File: src/rtl/vga_frame_reader_pkg.sv
// Default 640x480@60 timing plus the 32x32 image-buffer geometry shared by the
// frame reader and its tick generator.
package vga_frame_reader_pkg;

    localparam int unsigned H_ACTIVE = 640;
    localparam int unsigned H_FP     = 16;
    localparam int unsigned H_SYNC   = 96;
    localparam int unsigned H_BP     = 48;
    localparam int unsigned V_ACTIVE = 480;
    localparam int unsigned V_FP     = 10;
    localparam int unsigned V_SYNC   = 2;
    localparam int unsigned V_BP     = 33;

    localparam int unsigned H_TOTAL      = H_ACTIVE + H_FP + H_SYNC + H_BP;
    localparam int unsigned V_TOTAL      = V_ACTIVE + V_FP + V_SYNC + V_BP;
    localparam int unsigned H_SYNC_START = H_ACTIVE + H_FP;
    localparam int unsigned H_SYNC_END   = H_SYNC_START + H_SYNC - 1;
    localparam int unsigned V_SYNC_START = V_ACTIVE + V_FP;
    localparam int unsigned V_SYNC_END   = V_SYNC_START + V_SYNC - 1;

    localparam int unsigned IMG_W  = 32;
    localparam int unsigned IMG_H  = 32;
    localparam int unsigned IDX_W  = 5;
    localparam int unsigned ADDR_W = 10;
    localparam int unsigned RGB_W  = 12;
    localparam int unsigned CNT_W  = 11;

    typedef logic [CNT_W-1:0] cnt_t;
    typedef logic [RGB_W-1:0] rgb_t;

    typedef struct packed {
        logic active;
        logic win;
        logic hs;
        logic vs;
        logic first;
    } scan_flags_t;

    function automatic logic in_range(input cnt_t x, input cnt_t lo, input cnt_t hi);
        return (x >= lo) && (x <= hi);
    endfunction

    // Image row/column index of a screen coordinate already known to lie inside the window.
    function automatic logic [IDX_W-1:0] win_index(input cnt_t pos, input cnt_t origin,
                                                   input int unsigned shift);
        return IDX_W'((pos - origin) >> shift);
    endfunction

endpackage

File: src/rtl/vga_frame_reader_pixel_tick_gen.sv
// Pixel-tick strobe: one system clock high out of every CLK_DIV, held idle while
// disabled so a re-enabled scan starts from a known phase.
module vga_frame_reader_pixel_tick_gen #(
    parameter int unsigned CLK_DIV = 4
) (
    input  logic clk_i,
    input  logic rst_ni,
    input  logic en_i,
    output logic tick_o
);

    localparam int unsigned DIV_W = (CLK_DIV > 1) ? $clog2(CLK_DIV) : 1;
    localparam logic [DIV_W-1:0] DIV_LAST = DIV_W'(CLK_DIV - 1);

    logic [DIV_W-1:0] div_q;
    logic [DIV_W-1:0] div_d;

    always_comb begin
        div_d = (div_q == DIV_LAST) ? '0 : div_q + DIV_W'(1);
    end

    always_ff @(posedge clk_i) begin
        if (!rst_ni || !en_i) begin
            div_q <= '0;
        end else begin
            div_q <= div_d;
        end
    end

    assign tick_o = en_i && (div_q == DIV_LAST);

endmodule

File: src/rtl/vga_frame_reader.sv
// VGA scan reader: raster counters, image-window address generation (stage A) and
// registered colour/sync outputs one pixel tick later (stage B).
module vga_frame_reader #(
    parameter int unsigned CLK_DIV     = 4,
    parameter int unsigned H_ACTIVE    = vga_frame_reader_pkg::H_ACTIVE,
    parameter int unsigned H_FP        = vga_frame_reader_pkg::H_FP,
    parameter int unsigned H_SYNC      = vga_frame_reader_pkg::H_SYNC,
    parameter int unsigned H_BP        = vga_frame_reader_pkg::H_BP,
    parameter int unsigned V_ACTIVE    = vga_frame_reader_pkg::V_ACTIVE,
    parameter int unsigned V_FP        = vga_frame_reader_pkg::V_FP,
    parameter int unsigned V_SYNC      = vga_frame_reader_pkg::V_SYNC,
    parameter int unsigned V_BP        = vga_frame_reader_pkg::V_BP,
    parameter int unsigned SCALE_SHIFT = 3,
    parameter int unsigned X0          = 192,
    parameter int unsigned Y0          = 112,
    parameter logic [11:0] BG_COLOR    = 12'h000
) (
    input  logic       clk,
    input  logic       rst,
    input  logic       en,
    output logic [9:0] rd_addr,
    input  logic [3:0] pix_r,
    input  logic [3:0] pix_g,
    input  logic [3:0] pix_b,
    output logic [3:0] vga_r,
    output logic [3:0] vga_g,
    output logic [3:0] vga_b,
    output logic       hsync,
    output logic       vsync,
    output logic       frame_start
);

    import vga_frame_reader_pkg::*;

    localparam int unsigned WIN_W = IMG_W << SCALE_SHIFT;
    localparam int unsigned WIN_H = IMG_H << SCALE_SHIFT;

    localparam cnt_t H_LAST = CNT_W'(H_ACTIVE + H_FP + H_SYNC + H_BP - 1);
    localparam cnt_t V_LAST = CNT_W'(V_ACTIVE + V_FP + V_SYNC + V_BP - 1);
    localparam cnt_t H_ACT  = CNT_W'(H_ACTIVE);
    localparam cnt_t V_ACT  = CNT_W'(V_ACTIVE);
    localparam cnt_t X_LO   = CNT_W'(X0);
    localparam cnt_t X_HI   = CNT_W'(X0 + WIN_W - 1);
    localparam cnt_t Y_LO   = CNT_W'(Y0);
    localparam cnt_t Y_HI   = CNT_W'(Y0 + WIN_H - 1);
    localparam cnt_t HS_LO  = CNT_W'(H_ACTIVE + H_FP);
    localparam cnt_t HS_HI  = CNT_W'(H_ACTIVE + H_FP + H_SYNC - 1);
    localparam cnt_t VS_LO  = CNT_W'(V_ACTIVE + V_FP);
    localparam cnt_t VS_HI  = CNT_W'(V_ACTIVE + V_FP + V_SYNC - 1);

    logic tick;

    vga_frame_reader_pixel_tick_gen #(
        .CLK_DIV(CLK_DIV)
    ) u_tick (
        .clk_i (clk),
        .rst_ni(rst),
        .en_i  (en),
        .tick_o(tick)
    );

    cnt_t              h_q, h_d;
    cnt_t              v_q, v_d;
    scan_flags_t       flags_q, flags_d;
    logic [ADDR_W-1:0] rd_addr_q, rd_addr_d;
    rgb_t              rgb_q, rgb_d;
    logic              hsync_q;
    logic              vsync_q;
    logic              frame_start_q;

    always_comb begin
        h_d = h_q + CNT_W'(1);
        v_d = v_q;
        if (h_q == H_LAST) begin
            h_d = '0;
            v_d = (v_q == V_LAST) ? '0 : v_q + CNT_W'(1);
        end

        flags_d        = '0;
        flags_d.active = (h_q < H_ACT) && (v_q < V_ACT);
        flags_d.win    = flags_d.active && in_range(h_q, X_LO, X_HI) && in_range(v_q, Y_LO, Y_HI);
        flags_d.hs     = in_range(h_q, HS_LO, HS_HI);
        flags_d.vs     = in_range(v_q, VS_LO, VS_HI);
        flags_d.first  = (h_q == '0) && (v_q == '0);

        rd_addr_d = rd_addr_q;
        if (flags_d.win) begin
            rd_addr_d = {win_index(v_q, Y_LO, SCALE_SHIFT), win_index(h_q, X_LO, SCALE_SHIFT)};
        end

        rgb_d = '0;
        if (flags_q.win) begin
            rgb_d = {pix_r, pix_g, pix_b};
        end else if (flags_q.active) begin
            rgb_d = BG_COLOR;
        end
    end

    always_ff @(posedge clk) begin
        if (!rst) begin
            h_q           <= '0;
            v_q           <= '0;
            flags_q       <= '0;
            rd_addr_q     <= '0;
            rgb_q         <= '0;
            hsync_q       <= 1'b1;
            vsync_q       <= 1'b1;
            frame_start_q <= 1'b0;
        end else if (!en) begin
            // Stage-A flags are cleared too, so the first output after re-enable is blank.
            h_q           <= '0;
            v_q           <= '0;
            flags_q       <= '0;
            rgb_q         <= '0;
            hsync_q       <= 1'b1;
            vsync_q       <= 1'b1;
            frame_start_q <= 1'b0;
        end else begin
            frame_start_q <= 1'b0;
            if (tick) begin
                h_q           <= h_d;
                v_q           <= v_d;
                flags_q       <= flags_d;
                rd_addr_q     <= rd_addr_d;
                rgb_q         <= rgb_d;
                hsync_q       <= ~flags_q.hs;
                vsync_q       <= ~flags_q.vs;
                frame_start_q <= flags_q.first;
            end
        end
    end

    assign rd_addr     = rd_addr_q;
    assign vga_r       = rgb_q[11:8];
    assign vga_g       = rgb_q[7:4];
    assign vga_b       = rgb_q[3:0];
    assign hsync       = hsync_q;
    assign vsync       = vsync_q;
    assign frame_start = frame_start_q;

endmodule

File: config.mk
export PLATFORM = asap7
export DESIGN_NAME = vga_frame_reader
export DESIGN_NICKNAME = d
export VERILOG_FILES = /design/src/rtl/vga_frame_reader_pkg.sv /design/src/rtl/vga_frame_reader_pixel_tick_gen.sv /design/src/rtl/vga_frame_reader.sv
export SDC_FILE = /design/constraint.sdc
export NUM_CORES = 1
export LEC_CHECK = 0
export BUFFER_PORTS_ARGS = -buffer_cell BUFx3_ASAP7_75t_R
export CORE_MARGIN = 2
export CORE_UTILIZATION = 50
export CORNER = BC
export CTS_CLUSTER_DIAMETER = 40
export DETAILED_ROUTE_END_ITERATION = 16
export MAX_ROUTING_LAYER = M5
export PLACE_DENSITY = 0.75
export SKIP_CTS_REPAIR_TIMING = 1
export SYNTH_ARGS = -nofsm -noshare
export SYNTH_HDL_FRONTEND = slang
export SYNTH_SLANG_ARGS = --single-unit
File: constraint.sdc
# times in ps, capacitances in fF
create_clock -name clk -period 240 [get_ports clk]
set_input_delay 36 -clock clk [delete_from_list [all_inputs] [get_ports clk]]
set_output_delay 36 -clock clk [all_outputs]
set_load 1 [all_outputs]
==> results of run 1 <==
## registers in the layout (all words and copies together), names as in the netlist
register / count
h_q: 11
rgb_q: 12
flags_q: 4
u_tick.div_q: 2
hsync: 1
v_q: 11
rd_addr: 10
vsync: 1
frame_start: 1
## metal layers
metal | up-vias | routed length (microns) | track usage [%]
M1 | 1050 | - | -
M5 | 0 | 47 | 2.45
M3 | 113 | 305 | 9.65
M2 | 1369 | 280 | 11.4
M4 | 42 | 41 | 1.44
M6 | 0 | 0 | -
M7 | - | 0 | -
## logic make-up (layout without fill, tap and decap cells)
family / count (synthesis) / in the layout / synth area share [%]
compound gates: 47 / 47 / 13.8
xor+xnor: 12 / 12 / 5.26
buf+inv: 58 / 96 / 9.01
flops: 53 / 53 / 41.0
simple gates: 124 / 124 / 30.9
## synth_stat cells
| cell type | n |
|---|---|
| DFFHQNx1_ASAP7_75t_R | 53 |
| INVx1_ASAP7_75t_R | 38 |
| AND3x1_ASAP7_75t_R | 30 |
| AND2x2_ASAP7_75t_R | 24 |
| OA21x2_ASAP7_75t_R | 18 |
| NAND2x1_ASAP7_75t_R | 13 |
| OR3x1_ASAP7_75t_R | 13 |
| BUFx2_ASAP7_75t_R | 11 |
| OA211x2_ASAP7_75t_R | 11 |
| OAI21x1_ASAP7_75t_R | 11 |
| AND4x1_ASAP7_75t_R | 9 |
| OR2x2_ASAP7_75t_R | 9 |
| OR5x1_ASAP7_75t_R | 7 |
| NOR2x1_ASAP7_75t_R | 6 |
| XOR2x2_ASAP7_75t_R | 5 |
| AO21x1_ASAP7_75t_R | 4 |
| BUFx3_ASAP7_75t_R | 4 |
| AND3x2_ASAP7_75t_R | 3 |
| OR4x1_ASAP7_75t_R | 3 |
| XNOR2x1_ASAP7_75t_R | 3 |
| XNOR2x2_ASAP7_75t_R | 3 |
| AND2x4_ASAP7_75t_R | 2 |
| BUFx4f_ASAP7_75t_R | 2 |
| BUFx6f_ASAP7_75t_R | 2 |
| AND5x1_ASAP7_75t_R | 1 |
| AO22x1_ASAP7_75t_R | 1 |
| AO32x1_ASAP7_75t_R | 1 |
| INVx2_ASAP7_75t_R | 1 |
| NAND2x2_ASAP7_75t_R | 1 |
| NAND3x1_ASAP7_75t_R | 1 |
| OA31x2_ASAP7_75t_R | 1 |
| OR2x6_ASAP7_75t_R | 1 |
| OR3x2_ASAP7_75t_R | 1 |
| XOR2x1_ASAP7_75t_R | 1 |
## metrics by stage
stage	cell area (sq um)	setup slack [ps]	hold WS, ps	util (%)
floorplan	37.7	31.8	36.0	-
global placement	42.1	25.3	40.7	58.6
detailed placement	42.1	23.6	40.4	58.6
CTS	43.4	22.7	4.26	60.4
global route	43.4	14.8	3.36	60.4
finish	43.4	20.2	5.67	60.4
## area by class of cell
class                      instances  area [sq um]
clock buffer                       8          1.27
tap                               62          1.81
sequential                        53          15.5
multi-input combinational        183          18.9
fill                             383          28.5
timing repair buffer              49          4.29
inverter                          39          1.72
## path summary, 6_finish.rpt
check / from / endpoint / slack, ps / depth (start not counted)
worst max-delay path: u_tick.div_q[0]$_SDFF_PP0_ / v_q[5]$_SDFFE_PN0P_ / 20 / 5
worst min-delay path: en / u_tick.div_q[0]$_SDFF_PP0_ / 6 / 2
worst max register to register: u_tick.div_q[0]$_SDFF_PP0_ / v_q[5]$_SDFFE_PN0P_ / 20 / 5
worst min register to register: flags_q[0]$_SDFFE_PN0P_ / frame_start$_SDFF_PN0_ / 41 / 2
## power breakdown
part           total [mW]  switching (mW)  internal [mW]
clock network       0.251           0.110          0.141
registers           0.333        0.000921          0.332
logic              0.0178         0.00909        0.00873
==> run summary, run 1 <==
Counting every instance in the synthesized netlist gives 294. At the pin with the least slew margin, the transition time is 77.3 ps. The violation count after the first detailed-routing iteration is 67, and the number of max-capacitance violations reported is 0. CTS saw 53 sinks. Routability-driven placement finished with a final weighted congestion of 0.627. The cell area that synthesis handed to floorplanning was 37.7 sq um. Entering global routing, the biggest net connects 29 pins. The final count of pins violating max slew is 0. Traced cell by cell, the critical path runs through OR2x6, OR5x1, OR4x1, XOR2x2, AND2x2. In this run the remaining antenna-violating nets after routing total 0. The largest single stage delay on the critical path is 52 ps. The HPWL after detailed placement is 515 microns.

Setup repair after global routing left no endpoint under its margin. After the last flow step, the layout net total stands at 346. The floorplan step set the die width to 12.7 microns. The per-instance average area after synthesis is 0.128 sq um, and the top achievable clock speed is 4550 MHz.

The clock latency on the worst-skew pair was 44 ps. The critical path start-end classification is register to register. The number of different library cells used by synthesis comes to 34.

Clock tree synthesis inserted a total of 5 buffers. The maximum fanout encountered on the critical timing path was 17. After synthesis, the cell types taking the most area are DFFHQNx1_ASAP7_75t_R, AND3x1_ASAP7_75t_R, AND2x2_ASAP7_75t_R.

The die covers 161 sq um. Together, buffers and inverters on the worst path number 0. The first global-routing pass estimated 1.10 mm of wire. Power comes to 0.602 mW.

The number of synthesized register bits is 53, and the ratio of cells with drive above 1 in the final layout is 41.3%. Relative to the synthesized area, the layout overhead comes to 15.1%. Using the TritonRoute via totals, the vias-per-cell ratio works out to 6.53. The library cell used most frequently in the layout, excluding fill and tap cells, is DFFHQNx1_ASAP7_75t_R. In this run the tool buffered the top-level ports with 39 buffer cells. TritonCTS built the clock tree. Post-synthesis cell type with the largest combined area: DFFHQNx1_ASAP7_75t_R. Summed over all layers, the routed wires come to 674 microns.

The power density over cell area came out at 13900 nW/um^2. The clock passes through at most 2 buffers. For the worst max-slew margin expressed relative to the limit, the log shows 75.8%. The logs give 40 for the number of ports placed on the die boundary and 2574 for the count of vias placed by the detailed router. The floorplan step set the die height to 12.7 microns. The tools report the total of warnings raised by yosys as 1.

The total area inside the core boundary comes to 71.9 sq um. The number of global-route vias before repair is 2376. The logs give 0 ps for the summed negative setup slack over all endpoints and 275 ps for the worst path required time.

For the remaining design rule violation count, the log shows 0. Total number of placement rows: 31. Setup violations remaining at the end of the flow were counted as 0.

For this run the aggregate overflow at the end of global routing stands at 0. Highest-delay cell along the critical path: DFFHQNx1_ASAP7_75t_R. The logs give 386 for the number of instances in the placed design and 2 for the number of levels in the clock H-tree.

The hold violation count in the final report came out at 0. The min-delay analysis places its worst path in the category input port to register. The tools report the leakage power total as 30.5 nW.

The flow ran to the end, and the final reports show no timing, DRC or antenna violations. Before antenna repair, the detailed router went through 2 iterations. The number of standard cells in the final layout excluding fillers was 394.

The share of synthesized area occupied by flip-flops and latches is 41.0%, and the post-route clock period utilization is 91.6%. The repair_antennas step left the layout with diodes totalling 0. STA classifies the critical path endpoint as a register.

For this configuration, the core starts out at a cell density of 52.5%. The clock input transition at the sequential cells of the worst setup and hold paths came out at 34 ps. The worst path in the final design needs a cycle of 220 ps, including I/O delays and setup.

Across the VDD grid, the largest voltage drop is 4400 uV. STA classifies the critical path startpoint as a register. Synthesis produced a netlist with a net count of 309. The tree is rooted in a BUFx2_ASAP7_75t_R. STA puts the critical path data arrival time at 255 ps. In the layout the commonest cells are DFFHQNx1_ASAP7_75t_R, BUFx3_ASAP7_75t_R, INVx1_ASAP7_75t_R. The cell family contributing the most delay on the critical path is simple AND/OR/NAND/NOR gates.

Across the routed clock network, the largest skew measured is 5.05 ps. The total global-route track usage is 6.64%, and the fraction of synthesized cell area taken by the top area cell type is 41.0%. The average detailed-routed wire length per instance was 1.71 microns.
Note: power is estimated with default switching activity, not from simulation.
==> run 2, diff against run 1 <==
--- a/config.mk
+++ b/config.mk
@@ -7,12 +7,12 @@
 export LEC_CHECK = 0
 export BUFFER_PORTS_ARGS = -buffer_cell BUFx3_ASAP7_75t_R
 export CORE_MARGIN = 2
-export CORE_UTILIZATION = 50
+export CORE_UTILIZATION = 52
 export CORNER = BC
 export CTS_CLUSTER_DIAMETER = 40
 export DETAILED_ROUTE_END_ITERATION = 16
 export MAX_ROUTING_LAYER = M5
-export PLACE_DENSITY = 0.75
+export PLACE_DENSITY = 0.8
 export SKIP_CTS_REPAIR_TIMING = 1
 export SYNTH_ARGS = -nofsm -noshare
 export SYNTH_HDL_FRONTEND = slang
==> constraint.sdc (replaced) <==
# times in ps, capacitances in fF
create_clock -name clk -period 180 [get_ports clk]
set_input_delay 27 -clock clk [delete_from_list [all_inputs] [get_ports clk]]
set_output_delay 27 -clock clk [all_outputs]
set_load 1 [all_outputs]
==> run summary, run 2 (same netlist as run 1, synthesis figures left out) <==
After layout, the worst path uses 109% of the clock period. Detailed routing inserted a total of 2788 vias. For the final database, setup skew stands at 5.08 ps. The post-synthesis to final-layout area growth was 27.6%. The average detailed-routed wire length per instance works out to 1.65 microns. For this design, the slowest cell found on the critical path is DFFHQNx1_ASAP7_75t_R. The run gives 1.14 mm as the wire length of the first global-routing pass.

The core region is 68.2 sq um. Depth of the worst register-to-register path: 5. TritonCTS built the clock tree. The logs give -17 ps for the setup slack of the worst register-to-register path and 420 for the number of instances in the placed design. The worst register-to-register path begins at u_tick.div_q[0]$_SDFF_PP0_.

In the routed layout, each cell is associated on average with a via count of 6.32. The worst max-slew margin expressed relative to the limit was 78.5%. The critical path start-end classification was register to register. Leaving out fill and tap cells, the most frequent cells in the layout are BUFx3_ASAP7_75t_R, DFFHQNx1_ASAP7_75t_R, INVx1_ASAP7_75t_R. For this run, the total global-route usage over all layers was measured as 7.20%. The width of the die works out to 12.5 microns. The final critical path time including I/O delays and setup was 197 ps; the number of sinks driven by the clock tree was 53. In the routed design, unresolved DRC markers number 0. The design draws 0.758 mW. Entering global routing, the biggest net connects 22 pins. Global routing finished with a remaining overflow of 0.

The height of the die was 12.5 microns; the arrival time of the worst setup path was 233 ps. The run gives 37.9 nW as the leakage power total. Setup violations remaining at the end of the flow were counted as 28. The top achievable clock speed was 5090 MHz. Counting instances, the worst hold path has a depth of 3.

The number of ports placed on the die boundary was 40; the antenna violation net count after detailed routing was 0. The count of cells in the finished layout, fillers not included, comes to 441. The run finished, with violations left. The worst hold path terminates at rgb_q[9]$_SDFFE_PN0P_. In the final layout, the registers with the most flip-flops are rgb_q x12, h_q x11, v_q x11. The transition time at the pin with the least slew margin was 68.7 ps. The number of buffers inserted by port buffering was 39; the clock latency on the worst-skew pair was 44 ps.

The final worst slack was -16.6 ps; the total clock buffers created by CTS was 5. For this block, the initial DRC count from the detailed router was 53. Across the VDD grid, the largest voltage drop is 5880 uV. Detailed placement finished with a half-perimeter wire length of 550 microns. STA classifies the critical path startpoint as a register. Clock-pin slew was measured on the worst setup and hold paths at 40 ps. For this run, the slowest stage of the critical path takes 46 ps. The first-pass iteration count of the detailed router is 3.

For this block, the routed nets add up to 727 microns of wire. Capturing point of the worst reg2reg path: v_q[5]$_SDFFE_PN0P_. The number of max-capacitance violations reported was 0. The number of global-route vias before repair is 2523. For this design the ratio of total power to cell area is 15800 nW/um^2. The final count of pins violating max slew is 0. The signal on the critical path passes through OR2x6, OR5x1, OR4x1, XOR2x2, AND2x2. The number of filler instances in the final layout is 336.

The class of the tightest hold or removal check is input port to register. Leaving out fill and tap cells, the most frequent cell in the layout is BUFx3_ASAP7_75t_R. The maximum fanout encountered on the critical timing path works out to 6. At the worst endpoint, the required time is 216 ps.

The checks that failed: setup timing. For the hold violation count in the final report, the log shows 0. The flip-flop count of the largest register, all copies and words added is 12, and the antenna diode instance count is 0. Counting flops per register, the top entry is rgb_q. For the area of the die, the log shows 157 sq um. STA classifies the critical path endpoint as a register. For this run, the post-layout net count is 395.

The ratio of cells with drive above 1 in the final layout came out at 50.1%. The cell sitting at the root of the clock tree is a BUFx2_ASAP7_75t_R. The startpoint identified for the worst hold timing path is pix_r[1]. The congestion estimate from routability-driven global placement came to 0.594. The run gives 55.3% as the starting density of the core.

Setup repair after global routing could not meet its margin everywhere. The longest clock path from root to sink contains 2 buffers. The tools report the total number of placement rows as 30. The clock tree synthesis step divided the H-tree into 2 levels.
run 2: changes by cell type in the layout (fill, tap and decap cells not counted), sizes merged:
cell	before	now
BUF	57	103
AND3	33	34
CKINVDC	0	1
INV	39	40
run 2: layout make-up:
class,count,area (sq um),area share [%]
flip-flops and latches,53,15.5,32.2
inverters,39,1.74,3.61
repair buffers,97,8.70,18.1
well taps,60,1.75,3.64
clock inverters,2,0.423,0.879
multi-input cells,184,19.2,39.9
clock buffers,6,0.802,1.67
run 2: metal layers:
metal / up-vias / track usage [%] / routed length [microns]
M1: 1148 / - / -
M2: 1475 / 12.6 / 272
M3: 134 / 10.7 / 344
M4: 31 / 1.27 / 62
M5: 0 / 2.39 / 47
M6: 0 / - / 0
M7: - / - / 0
run 2: worst max path at each step:
| stage | start | end | cells past startpoint |
|---|---|---|---|
| after floorplan | u_tick.div_q[0]$_SDFF_PP0_ | v_q[8]$_SDFFE_PN0P_ | 6 |
| after global placement | u_tick.div_q[1]$_SDFF_PP0_ | v_q[8]$_SDFFE_PN0P_ | 5 |
| after detailed placement | h_q[6]$_SDFFE_PN0P_ | rd_addr[4]$_SDFFE_PN0P_ | 6 |
| after CTS | u_tick.div_q[1]$_SDFF_PP0_ | v_q[7]$_SDFFE_PN0P_ | 6 |
| after global routing | u_tick.div_q[0]$_SDFF_PP0_ | v_q[7]$_SDFFE_PN0P_ | 6 |
| final | u_tick.div_q[0]$_SDFF_PP0_ | v_q[5]$_SDFFE_PN0P_ | 5 |
run 2: power breakdown:
group | internal (mW) | switching, mW
Sequential | 0.443 | 0.000700
Combinational | 0.0156 | 0.0139
Clock | 0.125 | 0.161
run 2: critical path, delay by kind of cell (launching register included):
family	cells	cell delay, ps
and+or+nand+nor	4	115
DFF	1	46
xor gates and xnor gates	1	25
run 2: through the flow:
stage	setup WS, ps	setup TNS [ps]	hold WS, ps	utilization, %	area [sq um]
3_5_place_dp	-17.0	-281	40.4	66.6	45.5
2_1_floorplan	-26.6	-154	27.0	-	38.0
6_report	-16.6	-289	1.78	70.5	48.1
3_3_place_gp	-15.4	-245	40.2	66.6	45.5
5_1_grt	-20.9	-386	0.00458	70.5	48.1
4_1_cts	-20.5	-337	-1.45	68.4	46.7
==> run 3, diff against run 2 <==
--- a/config.mk
+++ b/config.mk
@@ -13,7 +13,6 @@
 export DETAILED_ROUTE_END_ITERATION = 16
 export MAX_ROUTING_LAYER = M5
 export PLACE_DENSITY = 0.8
-export SKIP_CTS_REPAIR_TIMING = 1
 export SYNTH_ARGS = -nofsm -noshare
 export SYNTH_HDL_FRONTEND = slang
 export SYNTH_SLANG_ARGS = --single-unit
==> constraint.sdc (replaced) <==
# times in ps, capacitances in fF
create_clock -name clk -period 160 [get_ports clk]
set_input_delay 24 -clock clk [delete_from_list [all_inputs] [get_ports clk]]
set_output_delay 24 -clock clk [all_outputs]
set_load 1 [all_outputs]
==> run summary, run 3 (same netlist as run 1, synthesis figures left out) <==
The flow ran to the end, but the final reports show violations. The checks that failed: setup timing. After routing the design area is 49.4 sq um. The tools report the start point of the critical path as h_q[2]$_SDFFE_PN0P_.

The final count of pins violating max slew is 0. In this run the core area contains 30 standard-cell rows. The width of the die is 12.5 microns.

rgb_q holds more flip-flops than any other register. The height of the die is 12.5 microns. The wire length the detailed router placed on M2 was 290 microns; the largest incremental delay on the critical path was 44 ps.

The first global-routing pass estimated 1.22 mm of wire. The largest individual stage delay along the critical path comes from the cell DFFHQNx1_ASAP7_75t_R. The kind of start point of the critical path was a register. After detailed routing, the total wire length is 767 microns. Number of global-route vias before repair: 2685.

The number of sinks driven by the clock tree is 53, and the post-route clock period utilization is 122%. The top achievable clock speed is 5130 MHz. In this run the critical register-to-register path is launched from h_q[2]$_SDFFE_PN0P_. In the final layout, the share of cells above drive strength 1 is 52.8%. Global routing finished with a remaining overflow of 0. The setup slack of the worst register-to-register path was -35 ps. The power density over cell area works out to 16900 nW/um^2. Data on the critical path arrives at its endpoint at 229 ps. Critical path start-end classification: register to register.

The worst-case IR drop observed on VDD is 9460 uV. Setup repair after global routing could not meet its margin everywhere. The worst path in the final design needs a cycle of 195 ps, including I/O delays and setup.

Excluding fillers, the count of instances in the completed layout stands at 452. In this run the tool buffered the top-level ports with 39 buffer cells. The region available for standard cell placement spans 68.2 sq um. Wire segments on M4 add up to 60 microns in the final route. The tool flagged a number of max-cap violations equal to 0. The number of antenna diodes in the final layout is 0. The H-tree was split into 2 levels. Cells fill 72.5% of the core in the end. Once the floorplan was initialized, standard cells occupied 55.3% of the core. The post-placement worst setup slack is -35.3 ps, and the clock tree buffer depth is 2. The floorplan step defined a die boundary enclosing 157 sq um.

In this run, the number of DRC markers left after iteration 0 of detailed routing was 47. Count of vias placed by the detailed router: 2815. The number of ports placed on the die boundary is 40. After clock tree synthesis, the clock-pin slew on the worst setup and hold paths is 35 ps. The pin count of the biggest net entering global routing came out at 20.

Launch point of the worst hold path: pix_g[0]. After the last flow step, the layout net total stands at 406. After detailed placement, the total cell area comes to 46.6 sq um.

The routability congestion estimate is 0.608. The worst hold path belongs to the class input port to register. The hold violation count in the final report was 0. The tools report the final setup skew as 4.11 ps. The worst path required time was 194 ps; the transition time at the pin with the least slew margin was 69.5 ps. In the routed design, unresolved DRC markers number 0. Along the worst path, the maximum fanout reaches 4. The tools report the total global-route track usage as 7.74%. In the final layout, the registers with the most flip-flops are rgb_q x12, h_q x11, v_q x11. Clock latency on the worst-skew pair, taken at its later pin, is 43 ps. The critical path endpoint category was a register.

The run gives 33 as the number of setup violations in the final report. The run gives -34.9 ps as the final worst slack. The leakage power total is 40.9 nW, and the first-pass iteration count of the detailed router is 3.

The average detailed-routed wire length per instance was 1.70 microns; the total power after layout was 0.835 mW. The summed negative setup slack over all endpoints is -749 ps. The signal on the critical path passes through OR2x2, OR5x1, BUFx6f, OR3x2, OAI21x1, AND3x2. For the worst max-slew margin expressed relative to the limit, the log shows 78.3%.

The average vias per placed instance is 6.23. TritonCTS created 5 clock buffers. Flip-flop count of the largest register, all copies and words added: 12. In the layout the commonest cells are BUFx3_ASAP7_75t_R, DFFHQNx1_ASAP7_75t_R, INVx1_ASAP7_75t_R. From synthesis to final layout, the design area changed by 31.1%.

In this run, placement finished with an instance count of 429. The library cell used most frequently in the layout, excluding fill and tap cells, is BUFx3_ASAP7_75t_R. Across all hold checks on the routed design, the worst slack comes to 1.42 ps.

Summed over all nets, wire length on M3 after detailed routing comes to 367 microns. The wire-length estimate of the detail-placed layout is 584 microns. Cell at the root of the clock tree: BUFx2_ASAP7_75t_R.

The run gives 0 as the antenna violation net count after detailed routing. TritonCTS built the clock tree.
[run 3: cell types whose count changed in the layout (fill, tap and decap cells not counted), sizes merged]
cell     delta
CKINVDC     -1
BUF        +13
INV         -1
[run 3: routing by layer]
layer | global-route usage, % | share of wire [%] | up-vias
M3 | 12.1 | 48 | 151
M6 | - | 0 | 0
M2 | 13.0 | 38 | 1459
M7 | - | 0 | -
M5 | 2.49 | 6.5 | 0
M4 | 1.27 | 7.8 | 34
M1 | - | - | 1171
[run 3: report_power, final]
part           switching [mW]  leakage, nW  total (mW)  internal, mW
combinational          0.0161         31.4      0.0351        0.0190
clock                   0.159        0.761       0.301         0.142
sequential           0.000741         8.80       0.498         0.497
[run 3: cell type report]
class | count | area, sq um
Tap cell | 60 | 1.75
Inverter | 39 | 1.76
Sequential cell | 53 | 15.5
Clock buffer | 8 | 0.948
Multi-Input combinational cell | 184 | 19.4
Fill cell | 328 | 18.8
Timing Repair Buffer | 108 | 10.1
[run 3: path summary, 6_finish.rpt]
kind / endpoint / cells past startpoint
worst max-delay path: h_q[10]$_SDFFE_PN0P_ / 6
worst min-delay path: rgb_q[4]$_SDFFE_PN0P_ / 3
worst max register to register: h_q[10]$_SDFFE_PN0P_ / 6
worst min register to register: frame_start$_SDFF_PN0_ / 2
[run 3: timing repair]
item | in CTS | in global routing
setup buffers | 7 | 8
pin swaps | 17 | 15
setup endpoints to repair | 32 | 34
gates resized for setup | 12 | 8
cloned | 1 | 0
endpoints found under the hold margin | 0 | 1
hold buffers | 0 | 1
[run 3: worst max-delay path, delay by kind of cell, from the launching register on]
kind	cells	cell delay, ps
AO/OA/AOI/OAI	1	11
buffers and inverters	1	17
flip-flops	1	44
AND/OR/NAND/NOR	4	113
